==> config.mk <==
export PLATFORM = ihp-sg13g2
export DESIGN_NAME = cp0_m
export DESIGN_NICKNAME = d
export VERILOG_FILES = /design/src/rtl/cp0_m.sv
export SDC_FILE = /design/constraint.sdc
export NUM_CORES = 1
export LEC_CHECK = 0
export BUFFER_PORTS_ARGS = -buffer_cell sg13g2_buf_2
export CELL_PAD_IN_SITES_DETAIL_PLACEMENT = 1
export CELL_PAD_IN_SITES_GLOBAL_PLACEMENT = 1
export CORE_ASPECT_RATIO = 0.75
export CORE_UTILIZATION = 36
export DETAILED_ROUTE_END_ITERATION = 16
export PLACE_DENSITY_LB_ADDON = 0.2
export SETUP_SLACK_MARGIN = 0.2
export SLEW_MARGIN = 25
export SYNTH_ARGS = -nofsm -noshare
export SYNTH_HDL_FRONTEND = slang
export SYNTH_SLANG_ARGS = --single-unit
==> constraint.sdc <==
create_clock -name clk -period 2.1 [get_ports clk]
set_input_delay 0.21 -clock clk [delete_from_list [all_inputs] [get_ports clk]]
set_output_delay 0.21 -clock clk [all_outputs]
set_load 0.01 [all_outputs]
==> src/rtl/cp0_m.sv <==
// cp0_m: Coprocessor 0 for the M stage of the 5-stage MIPS pipeline.
// Holds SR, Cause, EPC and PrID. Arbitrates hardware interrupts against
// exceptions carried down the pipe, and raises Req to flush and redirect.
//
// Optional feature: define CP0_TIMER_EN to add Count(9)/Compare(11) and a
// timer interrupt that is OR-ed onto HWInt[5].
//
// Ports:
//   clk        in   1   system clock, rising edge
//   reset      in   1   asynchronous, active-high; clears all CP0 state
//   en         in   1   mtc0 write enable
//   CP0Add     in   5   register number for mtc0/mfc0
//   CP0In      in  32   mtc0 write data
//   VPC        in  32   PC of the instruction in M
//   BDIn       in   1   M instruction is in a branch delay slot
//   ExcCodeIn  in   5   exception code carried to M (0 = none)
//   HWInt      in   6   external interrupt lines, level-sensitive
//   EXLClr     in   1   eret is in M
//   CPOut      out 32   combinational read of register CP0Add
//   EPCOut     out 32   current EPC
//   HandlerPC  out 32   exception entry address
//   Req        out  1   take interrupt/exception this cycle (combinational)
module cp0_m #(
  parameter logic [31:0] PRID       = 32'h4255_4141,
  parameter logic [31:0] HANDLER_PC = 32'h0000_4180
) (
  input  logic        clk,
  input  logic        reset,
  input  logic        en,
  input  logic [4:0]  CP0Add,
  input  logic [31:0] CP0In,
  input  logic [31:0] VPC,
  input  logic        BDIn,
  input  logic [4:0]  ExcCodeIn,
  input  logic [5:0]  HWInt,
  input  logic        EXLClr,
  output logic [31:0] CPOut,
  output logic [31:0] EPCOut,
  output logic [31:0] HandlerPC,
  output logic        Req
);

  localparam logic [4:0] REG_COUNT   = 5'd9;
  localparam logic [4:0] REG_COMPARE = 5'd11;
  localparam logic [4:0] REG_SR      = 5'd12;
  localparam logic [4:0] REG_CAUSE   = 5'd13;
  localparam logic [4:0] REG_EPC     = 5'd14;
  localparam logic [4:0] REG_PRID    = 5'd15;

  logic [5:0]  r_im;
  logic        r_exl;
  logic        r_ie;
  logic        r_bd;
  logic [5:0]  r_ip;
  logic [4:0]  r_exccode;
  logic [31:0] r_epc;

  logic [5:0]  w_hwint;
  logic        w_int_req;
  logic        w_exc_req;
  logic        w_req;
  logic        w_wr_en;
  logic [31:0] w_epc_next;
  logic [31:0] w_sr;
  logic [31:0] w_cause;

`ifdef CP0_TIMER_EN
  logic [31:0] r_count;
  logic [31:0] r_compare;
  logic        r_timer_pend;

  // Timer pending shares the HWInt[5] line
  assign w_hwint = {HWInt[5] | r_timer_pend, HWInt[4:0]};
`else
  assign w_hwint = HWInt;
`endif

  // Request arbitration; EXL masks both sources, reset forces Req low
  assign w_int_req = (|(w_hwint & r_im)) & r_ie & ~r_exl;
  assign w_exc_req = (ExcCodeIn != 5'd0) & ~r_exl;
  assign w_req     = ~reset & (w_int_req | w_exc_req);
  assign Req       = w_req;

  // An mtc0 coinciding with a taken request is discarded
  assign w_wr_en    = en & ~w_req;
  assign w_epc_next = BDIn ? (VPC - 32'd4) : VPC;

  assign w_sr    = {16'd0, r_im, 8'd0, r_exl, r_ie};
  assign w_cause = {r_bd, 15'd0, r_ip, 3'd0, r_exccode, 2'd0};

  assign EPCOut    = r_epc;
  assign HandlerPC = HANDLER_PC;

  // mfc0 read mux
  always_comb begin
    CPOut = 32'd0;
    case (CP0Add)
      REG_SR:      CPOut = w_sr;
      REG_CAUSE:   CPOut = w_cause;
      REG_EPC:     CPOut = r_epc;
      REG_PRID:    CPOut = PRID;
`ifdef CP0_TIMER_EN
      REG_COUNT:   CPOut = r_count;
      REG_COMPARE: CPOut = r_compare;
`endif
      default:     CPOut = 32'd0;
    endcase
  end

  // SR / Cause / EPC update: request beats eret, eret beats the SR.EXL write
  always_ff @(posedge clk or posedge reset) begin
    if (reset) begin
      r_im      <= 6'd0;
      r_exl     <= 1'b0;
      r_ie      <= 1'b0;
      r_bd      <= 1'b0;
      r_ip      <= 6'd0;
      r_exccode <= 5'd0;
      r_epc     <= 32'd0;
    end else begin
      r_ip <= w_hwint;
      if (w_req) begin
        r_exl     <= 1'b1;
        r_exccode <= w_int_req ? 5'd0 : ExcCodeIn;
        r_bd      <= BDIn;
        r_epc     <= {w_epc_next[31:2], 2'b00};
      end else begin
        if (EXLClr) begin
          r_exl <= 1'b0;
        end
        if (w_wr_en && (CP0Add == REG_SR)) begin
          r_im <= CP0In[15:10];
          r_ie <= CP0In[0];
          if (!EXLClr) begin
            r_exl <= CP0In[1];
          end
        end
        if (w_wr_en && (CP0Add == REG_EPC)) begin
          r_epc <= CP0In;
        end
      end
    end
  end

`ifdef CP0_TIMER_EN
  // Free-running Count, Compare match latches TimerPend until Compare is rewritten
  always_ff @(posedge clk or posedge reset) begin
    if (reset) begin
      r_count      <= 32'd0;
      r_compare    <= 32'd0;
      r_timer_pend <= 1'b0;
    end else begin
      if (w_wr_en && (CP0Add == REG_COUNT)) begin
        r_count <= CP0In;
      end else begin
        r_count <= r_count + 32'd1;
      end
      if (w_wr_en && (CP0Add == REG_COMPARE)) begin
        r_compare    <= CP0In;
        r_timer_pend <= 1'b0;
      end else if ((r_count == r_compare) && (r_compare != 32'd0)) begin
        r_timer_pend <= 1'b1;
      end
    end
  end
`endif

endmodule

==> flow_summary_export.csv, run 1 <==
group,metric,value,unit
logic_synthesis,syn_avg_cell_area,15.4,sq um
setup_path,startpoint_type,"register",
detailed_routing,initialDrtViolationCount,153,
sta,hold_violations,0,
setup_path,ff2ff_setup_slack,0.57,ns
clock_tree,tritoncts,"built",
layout,post-route-cell-area,7870,sq um
layout,antenna-diode-count,0,
power_and_ir_drop,power.leakage,531,nW
logic_synthesis,synthesis.instances,406,
sta,final.period_utilization,72.8,%
global_route,antenna_found_initial,0,
floorplan,nWellTaps,0,
floorplan,die_x,187,um
job,cap_violations,0,
global_route,groute.usage.overall,8.50,%
min_path,worst_hold_path_cells,1,
placement,dpl_cell_area,7630,sq um
placement,dp.final_hpwl,15100,um
sta,rsz_0062_raised_after_global_routing,"false",
placement,dp_cells,566,
global_route,grt_first_pass_wirelength,26500,um
sta,setup_viol_count_final,0,
floorplan,initial_core_utilization,37.6,%
clock_tree,number_of_buffers_inserted_during_clock_tree_synthesis,9,
setup_path,critPathSlowestCell,"a22oi_1",
clock_tree,cts.sink_count,52,
power_and_ir_drop,power_density,365,nW/um^2
setup_path,crit_path_max_incr_delay,0.41,ns
clock_tree,clock-root-buffer,"buf_8",
global_route,grt_start_max_net_pins,9,
setup_path,list_of_cells_traversed_by_the_critical_path,"a22oi_1, nand3_1, a22oi_1, buf_8, buf_1, mux2_1",
logic_synthesis,ys_ff_latch,52,
layout,area.growth.synth_to_final,26.2,%
floorplan,die_area,27800,sq um
detailed_routing,route.detailed.wl_per_inst,30.9,um
floorplan,floorplan.die.height,149,um
global_route,grt_overflow_total,0,
sta,max_freq,655,MHz
setup_path,crit_path_start,"r_im[3]",
floorplan,design.core.area,16600,sq um
clock_tree,htree_num_levels,3,
logic_synthesis,ys_seq_area_share,40.9,%
setup_path,worst_path_most_repeated_cell,"a22oi_1",
logic_synthesis,yosys_warnings,1,
setup_path,critical_path_arrival,1.59,ns
floorplan,std_cell_rows,29,
detailed_routing,per_cell_via_count_in_the_routed_design,5.68,
logic_synthesis,synth.cell_area,6230,sq um
clock_tree,cts.clk_slew.worst_paths,0.03,ns
min_path,holdCritPathClass,"input pin to register",
layout,final-instance-count-excl-fill,579,
min_path,whs_endpoint,"r_ip[5]",
layout,final_nets,662,
sta,hold_ws,0.131,ns
setup_path,cp-end-kind,"register",
setup_path,worstRegToRegCells,6,
min_path,min-delay-start,"HWInt[5]",
detailed_routing,drcViolationCount,0,
setup_path,crit_type,"register to register",
sta,timing_max_transition_violations_final,0,
clock_tree,cts_resized,0,
setup_path,r2r_end,"EPCOut[20]",
power_and_ir_drop,power.ir.vdd_worst,3350,uV
detailed_routing,wl,17900,um
floorplan,ios,182,
sta,worst_pin_slew,0.474,ns
global_route,grt_pass1_vias,3667,
detailed_routing,detail-route-antenna-nets,0,
logic_synthesis,synth_flop_cell,"dfrbpq_1",
sta,fanout_violations,0,
sta,finClkSkew,0.00341,ns
layout,drive_above_1_share,29.0,%
logic_synthesis,yosys.cell_types.count,34,
setup_path,timing.rr.start,"r_im[3]",
sta,final_setup_tns,0,ns
sta,final_period_minus_worst_setup_slack,1.53,ns
detailed_routing,vias,3286,
clock_tree,holdBufCountCts,0,
status,outcome,"finished, final reports clean",
placement,gp_congestion,0.553,
clock_tree,setup_repair_bufs_after_cts,0,
placement,portBuffers,147,
setup_path,critical_path.max_fanout,8,
sta,max_slew_margin,81.1,%
clock_tree,cts.path.max_buffers,2,
detailed_routing,detailedRoute.firstPassIterationCount,5,
clock_tree,insertion_delay,0.18,ns
setup_path,timing.critical_path.required,2.16,ns
[through the flow]
stage                     power, mW  utilization, %  setup slack [ns]
final                          2.87            47.5             0.572
after global routing           3.02            47.5             0.401
after CTS                      2.90            47.5             0.535
after detailed placement       2.30            46.1             0.467
after global placement         2.28            46.1             0.481
after floorplan                2.01               -             0.275
[report_power, final]
group | switching (mW) | total (mW) | internal, mW
Clock | 0.260 | 0.583 | 0.322
Sequential | 0.0966 | 1.69 | 1.59
Combinational | 0.304 | 0.602 | 0.298
Total | 0.661 | 2.87 | 2.21
[synthesized netlist by cell type (12+ instances only)]
cell type  instances  area [sq um]
dfrbpq_1          52          2550
nor3_1            12           109
mux2_1            43           780
and2_1            16           145
a22oi_1           14           152
inv_1             15          81.6
xnor2_1           20           290
o21ai_1           32           290
buf_1             47           341
nand2_1           41           298
nor2_1            27           196
a21oi_1           17           154
[cells by family after synthesis]
group / count (synthesis) / share of synthesized area (%)
simple gates: 146 / 21.0
buf+inv: 70 / 8.82
compound gates: 69 / 10.9
flops: 52 / 40.9
mux: 43 / 12.5
xor+xnor: 24 / 5.59
other cells: 2 / 0.233
[area by class of cell]
cell class / count / area [sq um]
Clock buffer: 9 / 212
Clock inverter: 4 / 21.8
Fill cell: 1208 / 8710
Inverter: 15 / 81.6
Multi-Input combinational cell: 282 / 3120
Sequential cell: 52 / 2550
Tie cell: 32 / 232
Timing Repair Buffer: 185 / 1650
[critical path: cells and delay by family (launching register included)]
| kind | cells | cell delay (ns) |
|---|---|---|
| and+or+nand+nor | 1 | 0.16 |
| muxes | 1 | 0.19 |
| AOI/OAI and AO/OA | 2 | 0.50 |
| buffers and inverters | 2 | 0.36 |
| DFF | 1 | 0.19 |
[layer usage]
metal | global-route usage [%] | routed length (um)
Metal5 | 0 | 12
Metal2 | 19.9 | 9400
Metal3 | 14.6 | 8290
Metal4 | 0 | 168
[worst max path at each step]
stage	endpoint
5_1_grt	r_exccode[3]
3_5_place_dp	EPCOut[16]
3_3_place_gp	EPCOut[20]
2_1_floorplan	Req
6_report	EPCOut[20]
4_1_cts	CPOut[26]
[cells in the final DEF, fill, tap and decap left out, types with 6 or more instances in the layout]
cell / instances
nor3_1: 12
buf_2: 152
and2_1: 16
a21oi_1: 17
o21ai_1: 32
buf_8: 11
a22oi_1: 14
buf_1: 31
dfrbpq_1: 52
nor4_1: 11
nand2_1: 41
mux2_1: 43
nand2b_1: 6
nand4_1: 6
inv_1: 19
xnor2_1: 20
nor2_1: 27
tielo: 29
nor2b_1: 7
[flip-flops by register name, summed over array words and instances, names as in the netlist]
| signal | cells |
|---|---|
| r_exccode | 5 |
| r_bd | 1 |
| r_exl | 1 |
| r_ip | 6 |
| r_im | 6 |
| r_ie | 1 |
| EPCOut | 32 |
Note: power is estimated with default switching activity, not from simulation.
==> inputs of run 2 (changes only) <==
==> constraint.sdc (replaced) <==
create_clock -name clk -period 1.6 [get_ports clk]
set_input_delay 0.16 -clock clk [delete_from_list [all_inputs] [get_ports clk]]
set_output_delay 0.16 -clock clk [all_outputs]
set_load 0.01 [all_outputs]
==> flow_summary_export.csv, run 2 (synthesized netlist as in run 1, its figures left out) <==
group,metric,value,unit
status,outcome,"finished, final reports clean",
detailed_routing,drcViolationCount,0,
floorplan,die_x,187,um
global_route,grt_pass1_vias,3736,
sta,final.period_utilization,80.0,%
setup_path,critPathTopFamily,"simple AND/OR/NAND/NOR gates",
power_and_ir_drop,finalPower,3.77,mW
power_and_ir_drop,switching_power,0.867,mW
layout,ff_latch_area,2550,sq um
detailed_routing,initialDrtViolationCount,123,
setup_path,startpoint_type,"register",
setup_path,crit_path_max_incr_delay,0.20,ns
clock_tree,insertion_delay,0.18,ns
power_and_ir_drop,pwr-share-comb,20.9,%
sta,fanout_violations,0,
floorplan,die_area,27800,sq um
global_route,antenna_found_initial,0,
floorplan,initial_core_utilization,37.6,%
clock_tree,cts.clk_slew.worst_paths,0.03,ns
placement,gp_congestion,0.566,
clock_tree,holdBufCountCts,0,
detailed_routing,wl,17600,um
power_and_ir_drop,seq_power_share,58.8,%
clock_tree,htree_num_levels,3,
detailed_routing,detail-route-antenna-nets,0,
job,cap_violations,0,
floorplan,floorplan.die.height,149,um
layout,area.growth.synth_to_final,27.2,%
floorplan,nWellTaps,0,
setup_path,cp-end-kind,"register",
sta,worst_pin_slew,0.354,ns
placement,portBuffers,147,
clock_tree,tritoncts,"built",
layout,multiInputGateArea,3120,sq um
clock_tree,cts.path.max_buffers,2,
sta,rsz_0062_raised_after_global_routing,"false",
layout,fillers,1205,
layout,antenna-diode-count,0,
setup_path,crit_path_start,"r_im[5]",
sta,setup_viol_count_final,0,
sta,max_slew_margin,85.9,%
min_path,min-delay-start,"HWInt[5]",
sta,final_setup_tns,0,ns
layout,layout.cells.most_common_list,"159 x buf_2, 52 x dfrbpq_1, 43 x mux2_1",
placement,dp.final_hpwl,14900,um
global_route,grt_first_pass_wirelength,26100,um
setup_path,timing.critical_path.required,1.65,ns
setup_path,critical_path_arrival,1.33,ns
setup_path,critPathSlowestCell,"dfrbpq_1",
setup_path,timing.rr.start,"r_im[5]",
power_and_ir_drop,power_frac_clock,20.3,%
setup_path,crit_type,"register to register",
sta,max_freq,782,MHz
layout,drive_above_1_share,30.4,%
setup_path,critical_path.max_fanout,7,
setup_path,worst_path_most_repeated_cell,"a22oi_1",
clock_tree,clock-root-buffer,"buf_8",
global_route,grt_overflow_total,0,
sta,final_period_minus_worst_setup_slack,1.28,ns
sta,hold_violations,0,
power_and_ir_drop,p_int,2.90,mW
power_and_ir_drop,power_density,476,nW/um^2
setup_path,cp.buffers_inverters,2,
global_route,grt_start_max_net_pins,9,
sta,timing_max_transition_violations_final,0,
detailed_routing,detailedRoute.firstPassIterationCount,4,
power_and_ir_drop,power.ir.vdd_worst,4380,uV
layout,final_core_utilization,47.8,%
layout,final_nets,669,
floorplan,std_cell_rows,29,
clock_tree,cts.sink_count,52,
detailed_routing,vias,3263,
min_path,holdCritPathClass,"input pin to register",
placement,pre_cts_ws,0.122,ns
global_route,groute.usage.overall,8.38,%
detailed_routing,route.detailed.wl_per_inst,30.1,um
layout,largest_register_ff_count,32,
sta,finClkSkew,0.00495,ns
power_and_ir_drop,switching_share_of_power,23.0,%
floorplan,ios,182,
setup_path,list_of_cells_traversed_by_the_critical_path,"a22oi_1, nand3_1, a22oi_1, buf_2, buf_1, nand2_2, mux2_1",
power_and_ir_drop,power.leakage,526,nW
clock_tree,number_of_buffers_inserted_during_clock_tree_synthesis,9,
floorplan,design.core.area,16600,sq um
sta,setup_ws,0.321,ns
layout,final_common_cell,"buf_2",
detailed_routing,per_cell_via_count_in_the_routed_design,5.57,
-- run 2: changes by cell type in the layout (fill, tap and decap cells not counted) --
| cell | delta |
|---|---|
| nor2_2 | +1 |
| inv_2 | +1 |
| inv_1 | -1 |
| buf_8 | -2 |
| nor2_1 | -1 |
| buf_1 | -1 |
| buf_4 | +3 |
| buf_2 | +7 |
-- run 2: repair_timing --
action,in CTS,in global routing
gates resized for setup,1,7
pin swaps,0,2
cloned,0,0
endpoints found under the hold margin,0,0
setup buffers,0,3
endpoints found under the setup margin,3,24
-- run 2: area by class of cell --
class | count | area share (%)
multi-input combinational | 282 | 39.4
tie | 32 | 2.93
clock inverter | 4 | 0.275
inverter | 15 | 1.05
sequential | 52 | 32.1
clock buffer | 9 | 2.68
timing repair buffer | 192 | 21.5
-- run 2: metrics by stage --
| step | hold slack, ns | cell area, sq um | cells |
|---|---|---|---|
| after floorplan | 0.192 | 6450 | 436 |
| after global placement | 0.259 | 7640 | 570 |
| after detailed placement | 0.259 | 7640 | 570 |
| after CTS | 0.0623 | 7870 | 583 |
| after global routing | 0.0524 | 7930 | 586 |
| final | 0.0779 | 7930 | 586 |
-- run 2: final timing paths --
kind	slack, ns	cells after the start	endpoint
min in group asynchronous	0.21	2	r_exl
max in group asynchronous	0.63	5	EPCOut[24]
min	0.08	1	r_ip[5]
min reg2reg	0.29	2	r_exccode[4]
max reg2reg	0.32	7	r_ie
max	0.32	7	r_ie
-- run 2: power by group through the flow --
stage / clock (mW) / combinational [mW] / sequential (mW)
6_report: 0.765 / 0.790 / 2.22
4_1_cts: 0.779 / 0.786 / 2.22
5_1_grt: 0.831 / 0.877 / 2.25
2_1_floorplan: 0 / 0.413 / 2.22
3_5_place_dp: 0 / 0.783 / 2.23
3_3_place_gp: 0 / 0.764 / 2.23
-- run 2: layer usage --
| layer | up-vias | global-route usage (%) | wire length [um] | share of wire (%) |
|---|---|---|---|---|
| Metal5 | - | 0 | 3 | 0.017 |
| Metal4 | 2 | 0 | 97 | 0.55 |
| Metal3 | 24 | 14.5 | 8280 | 47 |
| Metal2 | 1504 | 19.5 | 9250 | 52 |
| Metal1 | 1733 | - | - | - |
==> inputs of run 3 (changes only) <==
--- a/config.mk
+++ b/config.mk
@@ -9,7 +9,7 @@
 export CELL_PAD_IN_SITES_DETAIL_PLACEMENT = 1
 export CELL_PAD_IN_SITES_GLOBAL_PLACEMENT = 1
 export CORE_ASPECT_RATIO = 0.75
-export CORE_UTILIZATION = 36
+export CORE_UTILIZATION = 33
 export DETAILED_ROUTE_END_ITERATION = 16
 export PLACE_DENSITY_LB_ADDON = 0.2
 export SETUP_SLACK_MARGIN = 0.2
==> constraint.sdc (replaced) <==
create_clock -name clk -period 1.06 [get_ports clk]
set_input_delay 0.106 -clock clk [delete_from_list [all_inputs] [get_ports clk]]
set_output_delay 0.106 -clock clk [all_outputs]
set_load 0.01 [all_outputs]
==> flow_summary_export.csv, run 3 (synthesized netlist as in run 1, its figures left out) <==
group,metric,value,unit
detailed_routing,detail-route-antenna-nets,0,
layout,layout.cells.most_common_list,"163 x buf_2, 63 x buf_1, 48 x dfrbpq_1",
sta,hold_ws,0.0213,ns
detailed_routing,wl_metal3,9590,um
sta,max_slew_margin,89.3,%
sta,final_period_minus_worst_setup_slack,1.30,ns
detailed_routing,wirelength_metal2,11500,um
clock_tree,cts.sink_count,52,
min_path,holdCritPathClass,"input pin to register",
floorplan,std_cell_rows,31,
setup_path,crit_path_max_incr_delay,0.18,ns
detailed_routing,detailedRoute.firstPassIterationCount,4,
detailed_routing,per_cell_via_count_in_the_routed_design,5.55,
power_and_ir_drop,p_int,4.89,mW
layout,fillers,1254,
clock_tree,htree_num_levels,3,
floorplan,nWellTaps,0,
setup_path,critical_path_arrival,1.34,ns
sta,finClkSkew,0.00628,ns
floorplan,floorplan.die.height,154,um
clock_tree,clock-root-buffer,"buf_8",
floorplan,die_area,29800,sq um
min_path,min-delay-start,"HWInt[5]",
clock_tree,number_of_buffers_inserted_during_clock_tree_synthesis,9,
layout,final_nets,757,
sta,rsz_0062_raised_after_global_routing,"true",
detailed_routing,route.detailed.wl_per_inst,31.9,um
power_and_ir_drop,power_frac_clock,18.3,%
placement,portBuffers,147,
global_route,antenna_found_initial,0,
global_route,grt_first_pass_wirelength,30300,um
clock_tree,cts.path.max_buffers,2,
setup_path,crit_type,"register to register",
job,cap_violations,0,
global_route,groute.usage.overall,9.03,%
power_and_ir_drop,finalPower,6.48,mW
setup_path,startpoint_type,"register",
clock_tree,tritoncts,"built",
detailed_routing,initialDrtViolationCount,218,
sta,fanout_violations,0,
status,failing_checks,"setup timing",
setup_path,r2r_end,"r_exccode[0]",
power_and_ir_drop,power_density,634,nW/um^2
sta,setup_viol_count_final,41,
layout,largest_register_ff_count,32,
floorplan,ios,182,
clock_tree,cts.clk_slew.worst_paths,0.03,ns
power_and_ir_drop,switching_share_of_power,24.5,%
min_path,whs_endpoint,"r_ip[5]",
layout,ff_latch_area,2550,sq um
power_and_ir_drop,switching_power,1.59,mW
placement,pre_cts_ws,-0.211,ns
setup_path,worst_path_most_repeated_cell,"buf_1",
clock_tree,insertion_delay,0.18,ns
sta,setup_ws,-0.237,ns
min_path,worst_hold_path_cells,1,
placement,gp_congestion,0.545,
detailed_routing,metal4_routed_wirelength,377,um
detailed_routing,drcViolationCount,0,
layout,antenna-diode-count,0,
setup_path,critical_path.max_fanout,5,
setup_path,worstRegToRegCells,11,
sta,worst_pin_slew,0.269,ns
sta,timing_max_transition_violations_final,0,
power_and_ir_drop,power.leakage,551,nW
power_and_ir_drop,pwr-share-comb,29.9,%
layout,final_common_cell,"buf_2",
layout,multiInputGateArea,3390,sq um
setup_path,ff2ff_setup_slack,-0.24,ns
setup_path,timing.rr.start,"r_im[2]",
global_route,grt_pass1_vias,4155,
floorplan,initial_core_utilization,33.6,%
sta,final.period_utilization,122,%
layout,final_core_utilization,55.0,%
power_and_ir_drop,power.ir.vdd_worst,9740,uV
sta,hold_violations,0,
global_route,grt_start_max_net_pins,9,
status,outcome,"finished with violations",
floorplan,die_x,194,um
layout,drive_above_1_share,44.1,%
setup_path,list_of_cells_traversed_by_the_critical_path,"a22oi_1, nand3_1, buf_1, buf_1, buf_1, buf_1, buf_1, buf_2, nand2_2, nand2_2, o21ai_1",
setup_path,critPathSlowestCell,"dfrbpq_1",
floorplan,design.core.area,18600,sq um
detailed_routing,vias,3742,
setup_path,timing.critical_path.required,1.10,ns
sta,max_freq,771,MHz
detailed_routing,wl,21500,um
power_and_ir_drop,seq_power_share,51.9,%
layout,area.growth.synth_to_final,63.9,%
placement,dp.final_hpwl,16300,um
setup_path,cp-end-kind,"register",
global_route,grt_overflow_total,0,
[run 3: layer usage]
metal	part of all wire, %	vias up	GRT usage [%]
Metal1	-	1919	-
Metal2	54	1764	21.6
Metal3	45	59	15.1
Metal4	1.8	0	0.0590
Metal5	0	-	0
[run 3: timing repair]
item	CTS	global route
setup endpoints to repair	79	79
pin swaps	19	22
hold buffers	0	0
gates resized for setup	83	69
setup buffers	22	9
[run 3: power groups by stage]
stage               sequential [mW]  clock (mW)  combinational [mW]
floorplan                      3.36           0               0.671
global placement               3.36           0                1.35
detailed placement             3.36           0                1.40
CTS                            3.35        1.20                1.62
global route                   3.40        1.28                2.09
finish                         3.36        1.18                1.93
[run 3: cell type report]
cell class              instances  area share (%)
repair buffers                280            36.0
multi-input cells             282            33.2
flip-flops and latches         52            25.0
tie cells                      32            2.27
clock buffers                   9            2.08
inverters                      15            1.17
clock inverters                 4           0.213
[run 3: worst max-delay path by stage]
stage / startpoint / slack [ns] / cells after the start / endpoint
after floorplan: CP0Add[4] / 0.06 / 7 / EPCOut[2]
after global placement: CP0Add[4] / -0.13 / 7 / EPCOut[2]
after detailed placement: CP0Add[4] / -0.21 / 7 / EPCOut[2]
after CTS: r_im[5] / -0.10 / 11 / r_exccode[4]
after global routing: r_im[2] / -0.36 / 11 / r_exccode[1]
final: r_im[2] / -0.24 / 11 / r_exccode[0]
[run 3: worst max-delay path, delay by kind of cell, from the launching register on]
family                 cells  cell delay (ns)
buffers and inverters      6             0.49
DFF                        1             0.18
AOI/OAI and AO/OA          2             0.21
and+or+nand+nor            3             0.26
[run 3: through the flow]
step | std cells | cell area [sq um] | TNS, ns
finish | 674 | 10200 | -3.80
floorplan | 436 | 6630 | 0
global placement | 630 | 8500 | -4.45
global route | 674 | 10200 | -8.65
detailed placement | 630 | 8500 | -7.34
CTS | 665 | 9510 | -2.64
